## config.mk

```make
export PLATFORM = ihp-sg13g2
export DESIGN_NAME = dw_bank_sched
export DESIGN_NICKNAME = d
export VERILOG_FILES = /design/src/rtl/dw_bank_pkg.sv /design/src/rtl/dw_keep_mask_gen.sv /design/src/rtl/dw_bank_sched.sv
export SDC_FILE = /design/constraint.sdc
export NUM_CORES = 1
export LEC_CHECK = 0
export ABC_AREA = 1
export BUFFER_PORTS_ARGS = -buffer_cell sg13g2_buf_2
export CAP_MARGIN = 10
export CORE_AREA = 18 18 330 333
export DETAILED_ROUTE_END_ITERATION = 6
export DIE_AREA = 0 0 348 351
export GPL_TIMING_DRIVEN = 0
export PLACE_DENSITY = 0.7
export SETUP_SLACK_MARGIN = 0.1
export SLEW_MARGIN = 15
export SYNTH_ARGS = -nofsm -noshare
export SYNTH_HDL_FRONTEND = slang
export SYNTH_SLANG_ARGS = --single-unit
```

## constraint.sdc

```tcl
create_clock -name aclk -period 13.79 [get_ports aclk]
set_input_delay 2.0685 -clock aclk [delete_from_list [all_inputs] [get_ports aclk]]
set_output_delay 2.0685 -clock aclk [all_outputs]
set_load 0.01 [all_outputs]
```

## src/rtl/dw_bank_pkg.sv

```systemverilog
// Shared constants, state encoding and tuser field packing for the dw_bank_sched
// controller and its keep-mask generator.
package dw_bank_pkg;
   localparam int unsigned KW_MAX       = 11;
   localparam int unsigned SW_MAX       = 4;
   localparam int unsigned I_KW2        = 2;
   localparam int unsigned BITS_KW2     = $clog2(KW_MAX / 2 + 1);
   localparam int unsigned I_SW_1       = I_KW2 + BITS_KW2;
   localparam int unsigned BITS_SW      = $clog2(SW_MAX + 1);
   localparam int unsigned TUSER_WIDTH  = 8;
   localparam int unsigned MEMBERS_DEF  = 24;
   localparam int unsigned BITS_MEMBERS = $clog2(MEMBERS_DEF);

   typedef logic [1:0] state_t;
   localparam state_t IDLE  = 2'd0;
   localparam state_t CALC  = 2'd1;
   localparam state_t RUN   = 2'd2;
   localparam state_t DRAIN = 2'd3;

   function automatic logic [TUSER_WIDTH-1:0] pack_user(input logic [BITS_KW2-1:0] kw2,
                                                        input logic [BITS_SW-1:0]  sw_1);
      logic [TUSER_WIDTH-1:0] u;
      u = '0;
      u[I_KW2 +: BITS_KW2] = kw2;
      u[I_SW_1 +: BITS_SW] = sw_1;
      return u;
   endfunction
endpackage

```

## src/rtl/dw_keep_mask_gen.sv

```systemverilog
// Builds the first-beat and steady keep masks one member per cycle, using a
// wrapping mod-J counter instead of a divider.
module dw_keep_mask_gen
   import dw_bank_pkg::*;
#(
   parameter int unsigned MEMBERS = MEMBERS_DEF,
   parameter int unsigned MW      = BITS_MEMBERS
)(
   input  logic                clk,
   input  logic                rst,
   input  logic                calc_en,
   input  logic [BITS_KW2-1:0] kw2,
   input  logic [BITS_SW-1:0]  sw_1,
   output logic [MEMBERS-1:0]  keep_f,
   output logic [MEMBERS-1:0]  keep_s,
   output logic                done
);
   localparam int unsigned RW = BITS_KW2 + 2;

   logic [MW-1:0]      m_q, m_d;
   logic [RW-1:0]      r_q, r_d;
   logic [MEMBERS-1:0] keep_f_q, keep_f_d, keep_s_q, keep_s_d;
   logic [RW-1:0]      r_last, thr_f, s_sum;

   always_comb begin
      r_last   = RW'({kw2, 1'b0}) + RW'(sw_1);
      thr_f    = RW'({kw2, 1'b0});
      // r >= K-1-S rewritten as r+S >= K-1 so a negative threshold never appears
      s_sum    = r_q + RW'(sw_1) + RW'(1);
      m_d      = m_q;
      r_d      = r_q;
      keep_f_d = keep_f_q;
      keep_s_d = keep_s_q;
      done     = calc_en && (m_q == MW'(MEMBERS - 1));
      if (calc_en) begin
         keep_f_d[m_q] = (r_q >= thr_f);
         keep_s_d[m_q] = (s_sum >= thr_f);
         if (done) begin
            m_d = '0;
            r_d = '0;
         end else begin
            m_d = m_q + MW'(1);
            r_d = (r_q == r_last) ? '0 : r_q + RW'(1);
         end
      end
   end

   always_ff @(posedge clk or posedge rst) begin
      if (rst) begin
         m_q      <= '0;
         r_q      <= '0;
         keep_f_q <= '0;
         keep_s_q <= '0;
      end else begin
         m_q      <= m_d;
         r_q      <= r_d;
         keep_f_q <= keep_f_d;
         keep_s_q <= keep_s_d;
      end
   end

   assign keep_f = keep_f_q;
   assign keep_s = keep_s_q;
endmodule

```

## src/rtl/dw_bank_sched.sv

```systemverilog
// Frame sequencer for the axis_dw_shift bank: accepts a config, builds keep masks,
// then streams beats through a one-deep output register stamped with keep/user/last.
module dw_bank_sched
   import dw_bank_pkg::*;
#(
   parameter int unsigned WORD_WIDTH = 8,
   parameter int unsigned UNITS      = 2,
   parameter int unsigned MEMBERS    = MEMBERS_DEF,
   parameter int unsigned BITS_BEATS = 16
)(
   input  logic                             aclk,
   input  logic                             areset,
   input  logic                             cfg_valid,
   output logic                             cfg_ready,
   input  logic [BITS_KW2-1:0]              cfg_kw2,
   input  logic [BITS_SW-1:0]               cfg_sw_1,
   input  logic [BITS_BEATS-1:0]            cfg_beats,
   input  logic                             s_valid,
   output logic                             s_ready,
   input  logic [MEMBERS*UNITS*WORD_WIDTH-1:0] s_data,
   input  logic                             s_last,
   output logic                             m_valid,
   input  logic                             m_ready,
   output logic [MEMBERS*UNITS*WORD_WIDTH-1:0] m_data,
   output logic [MEMBERS-1:0]               m_keep,
   output logic [MEMBERS*TUSER_WIDTH-1:0]   m_user,
   output logic                             m_last,
   output logic                             err_cfg,
   output logic                             err_last
);
   localparam int unsigned DW = MEMBERS * UNITS * WORD_WIDTH;

   state_t                     state_q, state_d;
   logic [BITS_KW2-1:0]        kw2_q, kw2_d;
   logic [BITS_SW-1:0]         sw_1_q, sw_1_d;
   logic [BITS_BEATS-1:0]      beats_q, beats_d, beat_q, beat_d;
   logic                       m_valid_q, m_valid_d, m_last_q, m_last_d;
   logic [DW-1:0]              m_data_q, m_data_d;
   logic [MEMBERS-1:0]         m_keep_q, m_keep_d;
   logic [MEMBERS*TUSER_WIDTH-1:0] m_user_q, m_user_d;
   logic                       err_cfg_q, err_cfg_d, err_last_q, err_last_d;
   logic                       calc_en, calc_done, s_fire, last_beat, cfg_bad;
   logic [MEMBERS-1:0]         keep_f, keep_s;

   dw_keep_mask_gen #(
      .MEMBERS (MEMBERS),
      .MW      ($clog2(MEMBERS))
   ) u_mask (
      .clk     (aclk),
      .rst     (areset),
      .calc_en (calc_en),
      .kw2     (kw2_q),
      .sw_1    (sw_1_q),
      .keep_f  (keep_f),
      .keep_s  (keep_s),
      .done    (calc_done)
   );

   always_comb begin
      state_d    = state_q;
      kw2_d      = kw2_q;
      sw_1_d     = sw_1_q;
      beats_d    = beats_q;
      beat_d     = beat_q;
      m_valid_d  = m_valid_q;
      m_last_d   = m_last_q;
      m_data_d   = m_data_q;
      m_keep_d   = m_keep_q;
      m_user_d   = m_user_q;
      err_cfg_d  = err_cfg_q;
      err_last_d = err_last_q;
      calc_en    = 1'b0;
      cfg_ready  = (state_q == IDLE) && !areset;
      s_ready    = (state_q == RUN) && (!m_valid_q || m_ready);
      s_fire     = s_valid && s_ready;
      last_beat  = (beat_q == beats_q - BITS_BEATS'(1));
      cfg_bad    = (cfg_kw2 > BITS_KW2'(KW_MAX / 2)) || (cfg_sw_1 > BITS_SW'(SW_MAX - 1)) ||
                   (cfg_beats == '0);
      case (state_q)
         IDLE: begin
            if (cfg_valid) begin
               kw2_d   = cfg_kw2;
               sw_1_d  = cfg_sw_1;
               beats_d = cfg_beats;
               beat_d  = '0;
               if (cfg_bad) err_cfg_d = 1'b1;
               else         state_d   = CALC;
            end
         end
         CALC: begin
            calc_en = 1'b1;
            if (calc_done) state_d = RUN;
         end
         RUN: begin
            if (s_fire) begin
               m_valid_d = 1'b1;
               m_data_d  = s_data;
               m_keep_d  = (beat_q == '0) ? keep_f : keep_s;
               m_user_d  = {MEMBERS{pack_user(kw2_q, sw_1_q)}};
               m_last_d  = last_beat;
               beat_d    = beat_q + BITS_BEATS'(1);
               if (s_last != last_beat) err_last_d = 1'b1;
               if (last_beat) state_d = DRAIN;
            end else if (m_ready) begin
               m_valid_d = 1'b0;
            end
         end
         DRAIN: begin
            if (m_ready) begin
               m_valid_d = 1'b0;
               state_d   = IDLE;
            end
         end
         default: state_d = IDLE;
      endcase
   end

   always_ff @(posedge aclk or posedge areset) begin
      if (areset) begin
         state_q    <= IDLE;
         kw2_q      <= '0;
         sw_1_q     <= '0;
         beats_q    <= '0;
         beat_q     <= '0;
         m_valid_q  <= 1'b0;
         m_last_q   <= 1'b0;
         m_data_q   <= '0;
         m_keep_q   <= '0;
         m_user_q   <= '0;
         err_cfg_q  <= 1'b0;
         err_last_q <= 1'b0;
      end else begin
         state_q    <= state_d;
         kw2_q      <= kw2_d;
         sw_1_q     <= sw_1_d;
         beats_q    <= beats_d;
         beat_q     <= beat_d;
         m_valid_q  <= m_valid_d;
         m_last_q   <= m_last_d;
         m_data_q   <= m_data_d;
         m_keep_q   <= m_keep_d;
         m_user_q   <= m_user_d;
         err_cfg_q  <= err_cfg_d;
         err_last_q <= err_last_d;
      end
   end

   assign m_valid  = m_valid_q;
   assign m_last   = m_last_q;
   assign m_data   = m_data_q;
   assign m_keep   = m_keep_q;
   assign m_user   = m_user_q;
   assign err_cfg  = err_cfg_q;
   assign err_last = err_last_q;
endmodule

```

==> results.md <==
* Status: finished with violations
* Failing checks: max-fanout violations
* IO Port Bufs at approximately 970
* Cell Rows at 83
* Hold_sp: err_cfg$_DFFE_PP0P_
* Fin. Hold Viols at 0
* PwrDens at 79.8 nW/um^2
* Fin. max-slew vios at 0
* CP Capture Type: output port
* Sequential element share of the synthesized area at 0.639
* Wire per inst at between 30 and 40 um
* GR Overflow Total at 0
* Clock root buffer master: buf_16
* Nets at 3470
* Hold path depth at 1
* Mean post-synth cell area at roughly 22 sq um
* Pins over their fanout limit at 1
* Remaining DRCs at 0
* TNS Setup at 0 ps
* Setup ws final at just over 9000 ps
* CTS buffer count at between 80 and 90
* Placed Cells at 2974
* Routed Antenna Nets at 0
* Final Core Density at 0.556
* Fraction of layout cells with a size suffix above 1 at 0.356
* First-pass GRT wire length at 161000 um
* CP Class: primary input to output port
* Worst setup SP type: primary input
* Worst vdd ir at 1.01 mV
* Hpwl dp at 99300 um
* Non-filler cells, final at between 3000 and 4000
* Min Tclk post-route at approximately 4400 ps
* Clock Sinks at roughly 520
* Crit Path Max Fanout at 2
* Maximum clock path buffer count at 3
* Synth warn at 1
* Via/cell ratio at 5.69
* Worst r2r src: state_q[0]$_DFFE_PP0P_
* Max Clock Skew at 28.6 ps
* Yosys reg bits at 516
* Number of max-cap violations at 0
* P&R area growth vs syn at 37.5%
* Hold_buf cts at 0
* Hold endpoint: err_cfg$_DFFE_PP0P_
* All-layer global routing usage at 0.120
* Clock latency on the worst-skew pair at around 350 ps
* Ports at 1018
* Resize count post-CTS at 0
* Top_reg_cell synth: dfrbpq_1
* CP required at about 12000 ps
* Post-CTS setup repair buffer count at 0
* Final Power at 4340 uW
* # setup viols final at 0
* Pin count of the biggest net entering global routing at 17
* Mapped Area at around 40000 sq um
* Fmax at 225 MHz
* Most frequent cells in the layout: 975 x buf_2, 516 x dfrbpq_1, 456 x buf_1
* Vertical die dimension at 351 um
* Worst Max-Slew Pin Slew at 404 ps
* Initial antenna violation count at 0
* Iteration-0 DRC Markers at 854
* Antenna cells at 0
* CORE AREA at 97700 sq um
* CTS tree: built
* Initial core utilization at 0.405
* Reg2reg path depth at 13
* Worst path arrival time at 2370 ps
* Lkg Pwr at 3.17 uW
* Final WL at around 120000 um
* TAP cells at 0
* Die Area at 122000 sq um
* Pre-CTS WS at ~9400 ps
* Tcrit/Tclk final at 0.322
* Reg-to-Reg End: state_q[1]$_DFFE_PP0P_
* Die width at 348 um
* Rel. slew slack at 0.839
* Vias in the first global route at 18100
* Via count at 17500
* Most common cell after layout, fill and taps aside: buf_2
* RSZ-0062 raised after global routing: no
* Hold Path Class: flip-flop to flip-flop
* Placer Congestion at between 0.6 and 0.7
* Clock slew at reported path FFs at 20 ps
* H-tree lvl count at 4
* TritonRoute pass-1 iters at 4
* Synth unique cells at 30
* Gate Count Post-Synth at between 1500 and 2000
* Reg2reg setup slack at 11710 ps
cells in the mapped netlist, drive strengths merged, types with 11 or more instances:
cell    instances  area (sq um)
nand3          22           200
nor3           26           279
inv           117           642
xnor2          21           305
nor4           11           120
nand2          95           697
buf           289          2180
a21oi          61           553
dfrbpq        516         25300
mux2          411          7460
o21ai          96           871
nor2           82           602
power by group:
group	internal [uW]	switching, uW
Combinational	281	278
Sequential	2220	62.4
Clock	1020	477
registers in the layout, indices dropped and copies added, names as in the netlist, 5 cells and up:
| name | flops |
|---|---|
| beat_q | 16 |
| beats_q | 16 |
| m_data | 384 |
| m_keep | 24 |
| m_user | 6 |
| u_mask.keep_f | 24 |
| u_mask.keep_s | 24 |
| u_mask.m_q | 5 |
| u_mask.r_q | 5 |
worst max-delay path by stage:
stage,from,to
final,m_ready,s_ready
after global placement,areset,m_data[223]$_DFFE_PP0P_
after detailed placement,m_ready,s_ready
after floorplan,areset,beat_q[0]$_DFFE_PP0P_
after global routing,m_ready,s_ready
after CTS,m_ready,s_ready
metrics by stage:
step	hold slack (ps)	area [sq um]
floorplan	279	39900
global placement	276	48700
detailed placement	279	50000
CTS	289	54400
global route	298	54400
finish	285	54400
cells by family (layout without fill, tap and decap cells):
family	Yosys count	after routing	share of synthesized area
simple gates	255	255	0.0530
other cells	1	48	0.000184
buf+inv	406	1652	0.0714
mux	411	411	0.189
flops	516	516	0.639
xor+xnor	23	23	0.00844
compound gates	167	167	0.0390
per-layer routing:
| layer | vias to the layer above | wire length [um] | global-route usage | share of wire |
|---|---|---|---|---|
| Metal1 | 8757 | - | - | - |
| Metal2 | 8426 | 61200 | 0.290 | 0.52 |
| Metal3 | 291 | 54200 | 0.199 | 0.46 |
| Metal4 | 2 | 2480 | 0.00265 | 0.021 |
| Metal5 | - | 4 | 0 | 0.000034 |
critical path, cell delays in order:
cell,delay [ps]
buf_2,60
nor2b_1,40
nor3_2,90
buf_2,110
layout make-up:
type | count | area (sq um)
fill | 5042 | 43400
sequential | 516 | 25300
multi-input combinational | 856 | 11400
timing repair buffer | 1148 | 10100
clock buffer | 97 | 4400
buffer | 289 | 2180
inverter | 117 | 642
tie | 48 | 348
clock inverter | 1 | 10.9
(Power assumes the default switching activity.)
